--- config.mk ---
export PLATFORM = ihp-sg13g2
export DESIGN_NAME = ltc2195_frame_align_flat
export DESIGN_NICKNAME = d
export VERILOG_FILES = /design/src/rtl/ltc2195_pkg.sv /design/src/rtl/ltc2195_frame_align_if.sv /design/src/rtl/ltc2195_frame_align.sv /design/src/flat_wrapper.sv
export SDC_FILE = /design/constraint.sdc
export NUM_CORES = 1
export LEC_CHECK = 0
export ABC_AREA = 1
export BUFFER_PORTS_ARGS = -buffer_cell sg13g2_buf_2
export CAP_MARGIN = 20
export CORE_MARGIN = 24
export CORE_UTILIZATION = 46
export DETAILED_ROUTE_END_ITERATION = 10
export GPL_TIMING_DRIVEN = 1
export PLACE_DENSITY = 0.63
export SETUP_SLACK_MARGIN = 0.1
export SYNTH_ARGS = -nofsm -noshare
export SYNTH_HDL_FRONTEND = slang
export SYNTH_SLANG_ARGS = --single-unit
--- constraint.sdc ---
create_clock -name clk_in -period 1.25 [get_ports clk_in]
set_input_delay 0.0625 -clock clk_in [delete_from_list [all_inputs] [get_ports clk_in]]
set_output_delay 0.0625 -clock clk_in [all_outputs]
set_load 0.1 [all_outputs]
--- src/rtl/ltc2195_pkg.sv ---
// Shared types and constants for the LTC2195 frame alignment controller.
package ltc2195_pkg;

   typedef enum logic [2:0] {
      IDLE,
      CHECK,
      SLIP,
      SETTLE,
      VERIFY,
      LOCKED,
      FAIL
   } state_e;

   localparam logic [7:0] FR_PATTERN_DEFAULT = 8'hF0;
   localparam int         SLIP_CNT_W         = 4;

endpackage

--- src/rtl/ltc2195_frame_align_if.sv ---
// Frame-word / bitslip link between the LTC2195 driver side and the aligner.
interface ltc2195_frame_align_if;
   import ltc2195_pkg::*;

   logic                  en_in;
   logic                  realign_in;
   logic [7:0]            FR_in;
   logic                  bitslip_out;
   logic                  locked_out;
   logic                  fail_out;
   logic [SLIP_CNT_W-1:0] slip_count_out;

   // master: the side supplying frame words and control (driver / system)
   modport master (
      output en_in, realign_in, FR_in,
      input  bitslip_out, locked_out, fail_out, slip_count_out
   );

   // slave: the alignment controller itself
   modport slave (
      input  en_in, realign_in, FR_in,
      output bitslip_out, locked_out, fail_out, slip_count_out
   );

endinterface

--- src/rtl/ltc2195_frame_align.sv ---
// Bitslip alignment FSM: pulses bitslip until the deserialized frame word
// equals FR_PATTERN, confirms lock, and re-aligns on sustained loss.
module ltc2195_frame_align
   import ltc2195_pkg::*;
#(
   parameter logic [7:0] FR_PATTERN    = FR_PATTERN_DEFAULT,
   parameter int         SETTLE_CYCLES = 4,
   parameter int         MAX_SLIPS     = 8,
   parameter int         LOCK_COUNT    = 16,
   parameter int         LOSS_COUNT    = 4
) (
   input logic                 clk_in,
   input logic                 rst_in,
   ltc2195_frame_align_if.slave fa
);

   localparam int MW = $clog2(LOCK_COUNT + 1);
   localparam int LW = $clog2(LOSS_COUNT + 1);

   state_e                state_q, state_d;
   logic [SLIP_CNT_W-1:0] slip_cnt_q, slip_cnt_d;
   logic [3:0]            settle_cnt_q, settle_cnt_d;
   logic [MW-1:0]         match_cnt_q, match_cnt_d;
   logic [LW-1:0]         miss_cnt_q, miss_cnt_d;
   logic                  bitslip_q, bitslip_d;
   logic                  locked_q, locked_d;
   logic                  fail_q, fail_d;
   logic                  match;

   assign match = (fa.FR_in == FR_PATTERN);

   always_comb begin
      state_d      = state_q;
      slip_cnt_d   = slip_cnt_q;
      settle_cnt_d = settle_cnt_q;
      match_cnt_d  = match_cnt_q;
      miss_cnt_d   = miss_cnt_q;
      bitslip_d    = 1'b0;
      locked_d     = locked_q;
      fail_d       = fail_q;

      if (!fa.en_in) begin
         state_d      = IDLE;
         slip_cnt_d   = '0;
         settle_cnt_d = '0;
         match_cnt_d  = '0;
         miss_cnt_d   = '0;
         locked_d     = 1'b0;
         fail_d       = 1'b0;
      end else if (fa.realign_in && state_q != IDLE) begin
         state_d      = CHECK;
         slip_cnt_d   = '0;
         settle_cnt_d = '0;
         match_cnt_d  = '0;
         miss_cnt_d   = '0;
         locked_d     = 1'b0;
         fail_d       = 1'b0;
      end else begin
         case (state_q)
            IDLE: state_d = CHECK;
            CHECK: begin
               if (match) begin
                  state_d     = VERIFY;
                  match_cnt_d = MW'(1);
               end else if (slip_cnt_q == SLIP_CNT_W'(MAX_SLIPS)) begin
                  state_d = FAIL;
                  fail_d  = 1'b1;
               end else begin
                  // Pulse is registered, so it is high exactly while in SLIP.
                  state_d   = SLIP;
                  bitslip_d = 1'b1;
               end
            end
            SLIP: begin
               state_d      = SETTLE;
               settle_cnt_d = 4'(SETTLE_CYCLES);
               if (slip_cnt_q != SLIP_CNT_W'(MAX_SLIPS))
                  slip_cnt_d = slip_cnt_q + SLIP_CNT_W'(1);
            end
            SETTLE: begin
               if (settle_cnt_q <= 4'd1) begin
                  state_d      = CHECK;
                  settle_cnt_d = '0;
               end else begin
                  settle_cnt_d = settle_cnt_q - 4'd1;
               end
            end
            VERIFY: begin
               if (!match) begin
                  state_d     = CHECK;
                  match_cnt_d = '0;
               end else if (match_cnt_q == MW'(LOCK_COUNT)) begin
                  state_d  = LOCKED;
                  locked_d = 1'b1;
               end else begin
                  match_cnt_d = match_cnt_q + MW'(1);
               end
            end
            LOCKED: begin
               if (match) begin
                  miss_cnt_d = '0;
               end else if (miss_cnt_q == LW'(LOSS_COUNT - 1)) begin
                  state_d     = CHECK;
                  locked_d    = 1'b0;
                  slip_cnt_d  = '0;
                  miss_cnt_d  = '0;
                  match_cnt_d = '0;
               end else begin
                  miss_cnt_d = miss_cnt_q + LW'(1);
               end
            end
            FAIL:    state_d = FAIL;
            default: state_d = IDLE;
         endcase
      end
   end

   always_ff @(posedge clk_in or posedge rst_in) begin
      if (rst_in) begin
         state_q      <= IDLE;
         slip_cnt_q   <= '0;
         settle_cnt_q <= '0;
         match_cnt_q  <= '0;
         miss_cnt_q   <= '0;
         bitslip_q    <= 1'b0;
         locked_q     <= 1'b0;
         fail_q       <= 1'b0;
      end else begin
         state_q      <= state_d;
         slip_cnt_q   <= slip_cnt_d;
         settle_cnt_q <= settle_cnt_d;
         match_cnt_q  <= match_cnt_d;
         miss_cnt_q   <= miss_cnt_d;
         bitslip_q    <= bitslip_d;
         locked_q     <= locked_d;
         fail_q       <= fail_d;
      end
   end

   assign fa.bitslip_out    = bitslip_q;
   assign fa.locked_out     = locked_q;
   assign fa.fail_out       = fail_q;
   assign fa.slip_count_out = slip_cnt_q;

endmodule
--- src/flat_wrapper.sv ---
// flat-port wrapper written by rule: the top's interface ports become plain ports
module ltc2195_frame_align_flat import ltc2195_pkg::*;
#(
   parameter logic [7:0] FR_PATTERN    = FR_PATTERN_DEFAULT,
   parameter int         SETTLE_CYCLES = 4,
   parameter int         MAX_SLIPS     = 8,
   parameter int         LOCK_COUNT    = 16,
   parameter int         LOSS_COUNT    = 4
)
  (clk_in, rst_in, fa_en_in, fa_realign_in, fa_FR_in, fa_bitslip_out, fa_locked_out, fa_fail_out, fa_slip_count_out);
  ltc2195_frame_align_if fa_i ();
  input logic clk_in;
  input logic rst_in;
  input wire logic [$bits(fa_i.en_in)-1:0] fa_en_in;
  input wire logic [$bits(fa_i.realign_in)-1:0] fa_realign_in;
  input wire logic [$bits(fa_i.FR_in)-1:0] fa_FR_in;
  output wire logic [$bits(fa_i.bitslip_out)-1:0] fa_bitslip_out;
  output wire logic [$bits(fa_i.locked_out)-1:0] fa_locked_out;
  output wire logic [$bits(fa_i.fail_out)-1:0] fa_fail_out;
  output wire logic [$bits(fa_i.slip_count_out)-1:0] fa_slip_count_out;
  assign fa_i.en_in = fa_en_in;
  assign fa_i.realign_in = fa_realign_in;
  assign fa_i.FR_in = fa_FR_in;
  assign fa_bitslip_out = fa_i.bitslip_out;
  assign fa_locked_out = fa_i.locked_out;
  assign fa_fail_out = fa_i.fail_out;
  assign fa_slip_count_out = fa_i.slip_count_out;
  ltc2195_frame_align #(.FR_PATTERN(FR_PATTERN), .SETTLE_CYCLES(SETTLE_CYCLES), .MAX_SLIPS(MAX_SLIPS), .LOCK_COUNT(LOCK_COUNT), .LOSS_COUNT(LOSS_COUNT)) u_core (.clk_in(clk_in), .rst_in(rst_in), .fa(fa_i));
endmodule
==> results by group, run 1 <==
Logic synthesis
  • Synth warnings: 1
  • Syn_nets: 198
  • Mapped Area: 0.00240 mm2
  • Post-synth cell types: 21
  • Post-Syn Area per Cell: 12.9 um2
  • Post-Syn Instances: 186
  • Ys flop type: dfrbpq_1
  • Register area share after synthesis: 0.448
  • FF+latch count, synth: 22

Pwr
  • P_int: 1220 uW
  • Static Leak: 0.141 uW
  • Switching pwr: 327 uW
  • Maximum vdd drop: 0.00555 V
  • Seq pwr share: 0.660
  • Power Dens Cells: 560 mW/mm2
  • Combinational group share of total power: 0.140
  • Switching part of the total: 0.211
  • Clock network fraction of design power: 0.200

Setup path
  • Startpoint types: flip-flop
  • RR Startpoint: u_core.state_q[0]$_DFFE_PP0P_
  • Critical path buffers and inverters: 2
  • Worst stage delay on the critical path: 0.22 ns
  • Reg2reg path depth: 6
  • Crit Path Max Fanout: 4
  • Worst setup path class: reg -> reg
  • WP data required: 1.31 ns
  • R2R Setup Slk: 0.20 ns
  • Crit Reg-Reg Endpoint: u_core.settle_cnt_q[1]$_DFFE_PP0P_
  • Crit path capture: u_core.settle_cnt_q[1]$_DFFE_PP0P_
  • Critical path origin: u_core.state_q[0]$_DFFE_PP0P_
  • Arr. time, crit path: 1.12 ns
  • CP Cell Sequence: inv_2 -> nor3_1 -> inv_1 -> nor3_1 -> o21ai_1 -> o21ai_1
  • Critical Path Stages: 6
  • CP endpoint kind: flip-flop
  • Slowest-stage cell, CP: nor3_1
  • Largest delay share family, worst path: simple AND/OR/NAND/NOR gates

CTS
  • Clk sink count: 22
  • CTS max path bufs: 2
  • Clk Latency, worst-skew pair: 0.19 ns
  • H-tree level count: 2
  • CTS tree: done
  • Cts bufs inserted: 5
  • CTS root buf: buf_4
  • Reg clk slew, reported paths: 0.04 ns

Layout
  • Diodes inserted: 0
  • Final Cell Area: 0.00276 mm2
  • Fillers: 294
  • Layout Nets: 235
  • Final Core Density: 0.563
  • Area Overhead vs Synth: 14.8%
  • Share of layout cells above drive strength 1: 0.202

Floorplan
  • Row count: 18
  • Starting Density: 0.491
  • Full die area: 0.0145 mm2
  • Tapcells: 0
  • Core area: 0.00490 mm2
  • DIE WIDTH: 120 um
  • Num ports: 19
  • Die Ht: 120 um

GRT
  • Gr usage total: 0.0429
  • Largest net degree at the start of global routing: 9
  • GRT Residual Overflow: 0
  • Vias in the first global route: 1183
  • Initial antenna violation count: 0
  • First-pass GRT wire length: 6840 um

Status
  • Outcome: finished clean

Timing
  • Slew Limit Fails: 0
  • WHS: 0.145 ns
  • Max-fanout violation count: 0
  • Final setup vio count: 0
  • Tcrit/Tclk final: 0.842
  • TNS Setup: 0 ns
  • Rel. slew slack: 0.904
  • Max frequency: 950 MHz
  • Worst Skew: 0.00118 ns
  • Worst Tran Pin Value: 0.240 ns
  • Final hold vios: 0
  • Unrepaired setup endpoints after global routing: no
  • Final Critical Period: 1.05 ns

Routing
  • Routed wire per std cell: 19.3 um
  • Metal4 WL: 38 um
  • Metal3 Wirelength: 1910 um
  • First DRT Iteration DRCs: 37
  • Metal2 Wirelength: 2360 um
  • Antenna viol nets, final: 0
  • Via density per instance: 5.52
  • Drt total wl: 4300 um
  • Initial DRT Pass Iterations: 4
  • DR DRC count: 0
  • Routed via count: 1232

Flow run
  • Maxcap violations: 0

Min path
  • Type of the tightest min-delay check: in -> reg

Placement
  • Dpl hpwl: 3410 um
  • Cell area after placement: 0.00259 mm2
  • Gp weighted congestion: 0.546
  • Port Buffer Count: 18
[synth_stat cells, types with 3 or more instances]
library cell	instances	area [um2]
a21oi_1	10	90.7
inv_1	27	147
nand2_1	39	283
nor3_1	8	72.6
nand2b_1	6	54.4
nand3_1	13	118
nor2_2	4	43.5
nand2_2	7	76.2
xnor2_1	3	43.5
dfrbpq_1	22	1080
nor2b_1	5	45.4
nor2_1	25	181
o21ai_1	9	81.6
[worst min-delay path by stage]
stage | startpoint | endpoint | slack, ns | cells after the start
3_5_place_dp | u_core.settle_cnt_q[3]$_DFFE_PP0P_ | u_core.settle_cnt_q[3]$_DFFE_PP0P_ | 0.26 | 2
5_1_grt | fa_en_in | u_core.state_q[0]$_DFFE_PP0P_ | 0.16 | 4
4_1_cts | fa_en_in | u_core.fa.fail_out$_DFFE_PP0P_ | 0.13 | 3
3_3_place_gp | u_core.settle_cnt_q[3]$_DFFE_PP0P_ | u_core.settle_cnt_q[3]$_DFFE_PP0P_ | 0.26 | 2
6_report | fa_en_in | u_core.state_q[0]$_DFFE_PP0P_ | 0.14 | 4
2_1_floorplan | fa_en_in | u_core.fa.fail_out$_DFFE_PP0P_ | 0.19 | 2
[cell families (layout without fill, tap and decap cells)]
kind of cell,Yosys count,in the layout,synth area share
flip-flops,22,22,0.448
AND/OR/NAND/NOR,110,110,0.377
AO/OA/AOI/OAI,22,22,0.0883
buffers and inverters,29,66,0.0687
XOR/XNOR,3,3,0.0181
[area by class of cell]
type / instances / area [um2] / share of cell area
timing repair buffer: 30 / 256 / 0.0927
inverter: 29 / 167 / 0.0605
multi-input combinational: 135 / 1170 / 0.425
sequential: 22 / 1080 / 0.392
clock inverter: 2 / 10.9 / 0.00394
clock buffer: 5 / 72.6 / 0.0263
[routing by layer]
metal	global-route usage	vias up	part of all wire
Metal5	0	-	0
Metal4	0	0	0.0088
Metal3	0.0659	17	0.44
Metal2	0.111	537	0.55
Metal1	-	678	-
[registers in the layout, indices dropped and copies added, names as in the netlist]
signal and cells:
u_core.match_cnt_q 5, u_core.fa.slip_count_out 4, u_core.settle_cnt_q 4, u_core.miss_cnt_q 3, u_core.state_q 3, u_core.fa.bitslip_out 1, u_core.fa.fail_out 1, u_core.fa.locked_out 1
[power by group through the flow]
| stage | logic (uW) | registers (uW) | clock network, uW |
|---|---|---|---|
| 6_report | 216 | 1020 | 309 |
| 5_1_grt | 238 | 1020 | 347 |
| 3_5_place_dp | 208 | 1030 | 0 |
| 3_3_place_gp | 202 | 1030 | 0 |
| 2_1_floorplan | 108 | 1070 | 0 |
| 4_1_cts | 211 | 1020 | 323 |
[cell usage in the layout, fill, tap and decap left out, types with 2 or more instances in the layout]
| master | n |
|---|---|
| dfrbpq_2 | 2 |
| o21ai_1 | 9 |
| buf_4 | 5 |
| inv_2 | 2 |
| nor2_2 | 5 |
| buf_2 | 21 |
| nor2b_1 | 5 |
| nand3_1 | 13 |
| buf_1 | 9 |
| nand2_1 | 39 |
| nor3_1 | 7 |
| nand2_2 | 7 |
| xnor2_1 | 3 |
| dfrbpq_1 | 20 |
| a21oi_1 | 10 |
| nand2b_1 | 6 |
| inv_1 | 28 |
| nor2_1 | 24 |
[per-stage QoR]
stage | power, uW | cells | setup slack (ns)
final | 1550 | 223 | 0.198
after global routing | 1610 | 223 | 0.103
after CTS | 1550 | 216 | 0.124
after detailed placement | 1240 | 207 | 0.0756
after global placement | 1230 | 207 | 0.132
after floorplan | 1180 | 186 | 0.128
[worst reg2reg max path, delay by kind of cell (launching register included)]
family          cells  stage delay (ns)
buf+inv             2             0.14
simple gates        2             0.41
compound gates      2             0.15
flops               1             0.21
[repair_timing]
action                                  4_1_cts  5_1_grt
pin swaps                                     1        2
setup buffers                                 2        7
gates resized for setup                       0        5
gates cloned                                  0        0
endpoints found under the setup margin        4       14
hold buffers                                  0        0
hold endpoints to repair                      0        0
(Power assumes the default switching activity.)
==> run 2: changes to the inputs <==
Settings changed: ABC_AREA 1 to 0.
Clock period 1.25 ns to 1.1 ns, I/O delays scaled along.
==> run 2 against run 1 <==
- sequential share of layout area is 0.34 points lower
- combinational power decreased by 21%
- die area shrank 2.5%
- via count fell by 0.57%
- synthesized area is 4.2% lower
- worst setup slack got worse by 0.087 ns
- global-route usage is 0.13 points higher
- clock power increased by 11%
- largest cell class unchanged
- largest power group unchanged
==> results by group, run 2 <==
Status
  • Outcome: finished clean

Logic synthesis
  • Syn_nets: 170
  • Post-synth cell types: 27
  • Ys flop type: dfrbpq_1
  • Post-Syn Instances: 158
  • Post-Syn Area per Cell: 14.6 um2
  • Mapped Area: 0.00230 mm2
  • Dominant cell by count in the synthesized netlist: dfrbpq_1
  • Share of the synthesized area in the top cell type: 0.468
  • Top cells by area, synth: dfrbpq_1, a21oi_1, o21ai_1
  • Register area share after synthesis: 0.468
  • Synth warnings: 1
  • Synth area leader: dfrbpq_1
  • FF+latch count, synth: 22
  • Synth top cells by count: dfrbpq_1, a21oi_1, o21ai_1, inv_1, nor2_1

Setup path
  • Crit Reg-Reg Endpoint: u_core.fa.slip_count_out[3]$_DFFE_PP0P_
  • RR Startpoint: u_core.state_q[2]$_DFFE_PP0P_
  • Slowest-stage cell, CP: dfrbpq_2
  • Critical path origin: u_core.state_q[2]$_DFFE_PP0P_
  • Worst setup path class: reg -> reg
  • Arr. time, crit path: 1.05 ns
  • Startpoint types: flip-flop
  • Crit path capture: u_core.fa.slip_count_out[3]$_DFFE_PP0P_
  • CP endpoint kind: flip-flop
  • Crit Path Max Fanout: 6
  • CP Cell Sequence: buf_2 -> o21ai_1 -> a22oi_1 -> nor2b_2 -> nand4_1 -> o21ai_1
  • Worst path most repeated cell: o21ai_1
  • Worst stage delay on the critical path: 0.21 ns
  • WP data required: 1.16 ns
  • R2R Setup Slk: 0.11 ns
  • Reg2reg path depth: 6

Layout
  • Final Cell Area: 0.00281 mm2
  • Number of flip-flops under the largest register name: 5
  • Non-filler cells, final: 207
  • Share of layout cells above drive strength 1: 0.266
  • Layout Nets: 219
  • Diodes inserted: 0
  • Most frequent cells in the layout: buf_2, a21oi_1, buf_1
  • Area Overhead vs Synth: 21.9%
  • Reg with most FFs: u_core.match_cnt_q
  • Commonest non-fill, non-tap cell in the layout: buf_2

CTS
  • CTS max path bufs: 2
  • Cts bufs inserted: 5
  • Clk Latency, worst-skew pair: 0.19 ns
  • Reg clk slew, reported paths: 0.04 ns
  • CTS root buf: buf_4
  • CTS tree: done
  • H-tree level count: 2
  • Hold Buf Count CTS: 0
  • Clk sink count: 22

Pwr
  • P_int: 1350 uW
  • Static Leak: 0.137 uW
  • Seq pwr share: 0.686
  • Clock network fraction of design power: 0.210
  • Power Dens Cells: 584 mW/mm2
  • Combinational group share of total power: 0.104
  • Switching part of the total: 0.173
  • Maximum vdd drop: 0.00390 V
  • Switching pwr: 284 uW

Floorplan
  • Tapcells: 0
  • DIE WIDTH: 119 um
  • Full die area: 0.0141 mm2
  • Die Ht: 119 um
  • Row count: 18
  • Num ports: 19
  • Core area: 0.00480 mm2
  • Starting Density: 0.480

GRT
  • Initial antenna violation count: 0
  • Largest net degree at the start of global routing: 9
  • First-pass GRT wire length: 7030 um
  • GRT Residual Overflow: 0
  • Gr usage total: 0.0442
  • Vias in the first global route: 1189

Routing
  • Via density per instance: 5.92
  • Drt total wl: 4370 um
  • First DRT Iteration DRCs: 71
  • Antenna viol nets, final: 0
  • Initial DRT Pass Iterations: 4
  • Routed via count: 1225
  • DR DRC count: 0
  • Routed wire per std cell: 21.1 um

Flow run
  • Maxcap violations: 0

Placement
  • Post-Place Cells: 186
  • Dpl ws: 0.0191 ns
  • Cell area after placement: 0.00254 mm2
  • Port Buffer Count: 18
  • Dpl hpwl: 3190 um
  • Gp weighted congestion: 0.522

Timing
  • Max frequency: 1010 MHz
  • Final hold vios: 0
  • Final Critical Period: 0.989 ns
  • Worst Skew: 0.000657 ns
  • Tcrit/Tclk final: 0.899
  • Rel. slew slack: 0.913
  • Worst Tran Pin Value: 0.217 ns
  • Max-fanout violation count: 0
  • Unrepaired setup endpoints after global routing: yes
  • TNS Setup: 0 ns
  • Slew Limit Fails: 0
  • Final setup margin: 0.111 ns
  • WHS: 0.0694 ns
  • Final setup vio count: 0

Min path
  • Type of the tightest min-delay check: in -> reg
[run 2: critical path, delay by kind of cell, from the launching register on]
kind,cells,cell delay (ns)
flip-flops,1,0.21
AND/OR/NAND/NOR,2,0.26
AO/OA/AOI/OAI,3,0.29
buffers and inverters,1,0.10
[run 2: cells by family (layout without fill, tap and decap cells)]
group                  count (synthesis)  count (layout)  share of synthesized area
AND/OR/NAND/NOR                       69              69                      0.280
AO/OA/AOI/OAI                         45              45                      0.185
flip-flops                            22              22                      0.468
buffers and inverters                 21              70                     0.0607
XOR/XNOR                               1               1                    0.00630
[run 2: power by group through the flow]
stage | logic, uW | clock network [uW] | registers [uW]
after floorplan | 86.9 | 0 | 1140
after global placement | 142 | 0 | 1130
after detailed placement | 144 | 0 | 1140
after CTS | 149 | 358 | 1120
after global routing | 188 | 395 | 1120
final | 170 | 344 | 1120
[run 2: layout make-up]
cell class	count	area [um2]
fill	274	1990
clock inverter	2	10.9
sequential	22	1090
timing repair buffer	48	423
clock buffer	5	72.6
multi-input combinational	115	1130
inverter	15	81.6
[run 2: per-layer routing]
layer	share of wire	up-vias	GRT usage	wire length, um
Metal1	-	663	-	-
Metal2	0.52	546	0.106	2260
Metal3	0.46	16	0.0745	2020
Metal4	0.021	0	0	92
Metal5	0	-	0	0
[run 2: timing repair]
item	in CTS	in global routing
gates resized for setup	5	16
pin swaps	2	9
endpoints found under the setup margin	16	20
setup buffers	2	12
[run 2: per-stage QoR]
stage	utilization	total power (uW)
floorplan	-	1230
finish	0.585	1640
detailed placement	0.529	1280
global route	0.585	1710
global placement	0.529	1280
CTS	0.553	1630
[run 2: worst min path at each step]
stage             start  slack, ns  cells after the start                             to
2_1_floorplan  fa_en_in       0.14                      2  u_core.state_q[0]$_DFFE_PP0P_
3_3_place_gp   fa_en_in       0.27                      3  u_core.state_q[0]$_DFFE_PP0P_
3_5_place_dp   fa_en_in       0.26                      3  u_core.state_q[0]$_DFFE_PP0P_
4_1_cts        fa_en_in       0.06                      3  u_core.state_q[0]$_DFFE_PP0P_
5_1_grt        fa_en_in       0.07                      3  u_core.state_q[0]$_DFFE_PP0P_
6_report       fa_en_in       0.07                      3  u_core.state_q[0]$_DFFE_PP0P_
==> run 3: changes to the inputs <==
Settings changed: ABC_AREA 0 to 1.
==> run 3 against run 2 <==
- die area up 2.6%
- final area up 6.5%
- sequential cell count unchanged
- combinational power up 62%
- routed wire length up 9.8%
- power up 10%
- non-clock buffer count up 2
- highest routed layer unchanged
==> results by group, run 3 (synthesis results as in run 1) <==
Status
  • Outcome: finished clean

Timing
  • Slew Limit Fails: 0
  • Tcrit/Tclk final: 0.962
  • Unrepaired setup endpoints after global routing: yes
  • Worst Skew: 0.00445 ns
  • Max-fanout violation count: 0
  • Max frequency: 945 MHz
  • Final hold vios: 0
  • Final Critical Period: 1.06 ns
  • Worst Tran Pin Value: 0.222 ns
  • Final setup vio count: 0
  • Rel. slew slack: 0.911

Layout
  • Share of layout cells above drive strength 1: 0.266
  • Diodes inserted: 0
  • Final Cell Area: 0.00299 mm2
  • Number of flip-flops under the largest register name: 5
  • Area Overhead vs Synth: 24.3%
  • Most frequent cells in the layout: nand2_1, inv_1, buf_1
  • Reg with most FFs: u_core.match_cnt_q
  • Reg area: 0.00109 mm2
  • Layout Nets: 255
  • Fillers: 287
  • Non-filler cells, final: 244
  • Commonest non-fill, non-tap cell in the layout: nand2_1
  • Area of the multi-input gates: 0.00123 mm2

Setup path
  • Critical path buffers and inverters: 2
  • Slowest-stage cell, CP: dfrbpq_2
  • Worst stage delay on the critical path: 0.21 ns
  • Worst setup path class: reg -> reg
  • Arr. time, crit path: 1.13 ns
  • CP endpoint kind: flip-flop
  • Crit Path Max Fanout: 5
  • Largest delay share family, worst path: simple AND/OR/NAND/NOR gates
  • Worst path most repeated cell: nand2_2
  • WP data required: 1.17 ns
  • CP Cell Sequence: nor2_2 -> nand2_2 -> nand2_2 -> nand2_2 -> buf_1 -> buf_2 -> o21ai_1 -> nor2b_1 -> a21oi_1
  • Startpoint types: flip-flop

Flow run
  • Maxcap violations: 0

GRT
  • GRT Residual Overflow: 0
  • Gr usage total: 0.0468
  • Initial antenna violation count: 0
  • Vias in the first global route: 1262
  • Largest net degree at the start of global routing: 9
  • First-pass GRT wire length: 7490 um

Placement
  • Cell area after placement: 0.00266 mm2
  • Port Buffer Count: 18
  • Gp weighted congestion: 0.511
  • Dpl hpwl: 3610 um
  • Post-Place Cells: 216

CTS
  • H-tree level count: 2
  • Cts bufs inserted: 5
  • Clk sink count: 22
  • CTS tree: done
  • Reg clk slew, reported paths: 0.05 ns
  • CTS root buf: buf_4
  • CTS max path bufs: 2
  • Clk Latency, worst-skew pair: 0.19 ns

Floorplan
  • Tapcells: 0
  • Die Ht: 120 um
  • Core area: 0.00490 mm2
  • Starting Density: 0.491
  • Num ports: 19
  • DIE WIDTH: 120 um
  • Row count: 18
  • Full die area: 0.0145 mm2

Pwr
  • PnR Total Power: 1810 uW
  • Power Dens Cells: 605 mW/mm2
  • Static Leak: 0.129 uW
  • Maximum vdd drop: 0.00515 V

Routing
  • DR DRC count: 0
  • First DRT Iteration DRCs: 74
  • Routed wire per std cell: 19.7 um
  • Metal3 Wirelength: 1790 um
  • Initial DRT Pass Iterations: 4
  • Via density per instance: 5.45
  • Routed via count: 1330
  • Drt total wl: 4800 um
  • Metal2 Wirelength: 2830 um
  • Highest Signal Layer: Metal4
  • Antenna viol nets, final: 0
  • Metal4 WL: 183 um

Min path
  • Type of the tightest min-delay check: in -> reg
## run 3: changes by cell type in the layout (fill, tap and decap cells not counted), moves of 8 or more
cell     previous run  this run
nand2_1             9        37
inv_1              17        27
a21oi_1            18         9
buf_1              18        27
nand2_2             1         9
o21ai_1            17         9
## run 3: final cells by class
| type | count | area share |
|---|---|---|
| flip-flops and latches | 22 | 0.365 |
| repair buffers | 50 | 0.136 |
| inverters | 29 | 0.0565 |
| clock buffers | 6 | 0.0267 |
| multi-input cells | 135 | 0.412 |
| clock inverters | 2 | 0.00364 |
## run 3: per-stage QoR
stage / TNS, ns / setup slack, ns / util / hold WS, ns
after global routing: -0.261 / -0.0482 / 0.610 / 0.137
after detailed placement: -0.00112 / -0.00112 / 0.543 / 0.272
final: 0 / 0.0422 / 0.610 / 0.128
after global placement: 0 / 0.0409 / 0.543 / 0.257
after CTS: 0 / 0.0963 / 0.581 / 0.126
after floorplan: 0 / 0.144 / - / 0.183
## run 3: path summary, 6_finish.rpt
check                                                   start                                  to  slack (ns)  cells past startpoint
min                                                  fa_en_in       u_core.state_q[0]$_DFFE_PP0P_        0.13                      4
min in group asynchronous                              rst_in       u_core.state_q[2]$_DFFE_PP0P_        0.16                      2
max reg2reg                     u_core.state_q[1]$_DFFE_PP0P_       u_core.state_q[2]$_DFFE_PP0P_        0.04                      9
max                             u_core.state_q[1]$_DFFE_PP0P_       u_core.state_q[2]$_DFFE_PP0P_        0.04                      9
max in group asynchronous                              rst_in   u_core.match_cnt_q[3]$_DFFE_PP0P_        0.64                      3
min reg2reg                u_core.settle_cnt_q[3]$_DFFE_PP0P_  u_core.settle_cnt_q[3]$_DFFE_PP0P_        0.28                      2
## run 3: routing by layer
metal | vias to the layer above | track usage
Metal5 | - | 0
Metal1 | 719 | -
Metal2 | 575 | 0.128
Metal3 | 36 | 0.0669
Metal4 | 0 | 0
## run 3: timing repair
action	in CTS	in global routing
hold buffers	0	0
endpoints found under the setup margin	14	20
hold endpoints to repair	0	0
pin swaps	3	7
setup buffers	9	11
gates resized for setup	8	15
cloned	0	0
## run 3: worst reg2reg max path, delay by kind of cell (launching register included)
kind | cells | stage delay [ns]
AND/OR/NAND/NOR | 5 | 0.37
flip-flops | 1 | 0.21
AO/OA/AOI/OAI | 2 | 0.18
buffers and inverters | 2 | 0.17
## run 3: power breakdown
part | internal [uW] | total, uW | switching, uW
clock | 183 | 368 | 184
sequential | 1140 | 1170 | 25.2
combinational | 89.5 | 275 | 185
total | 1410 | 1810 | 395
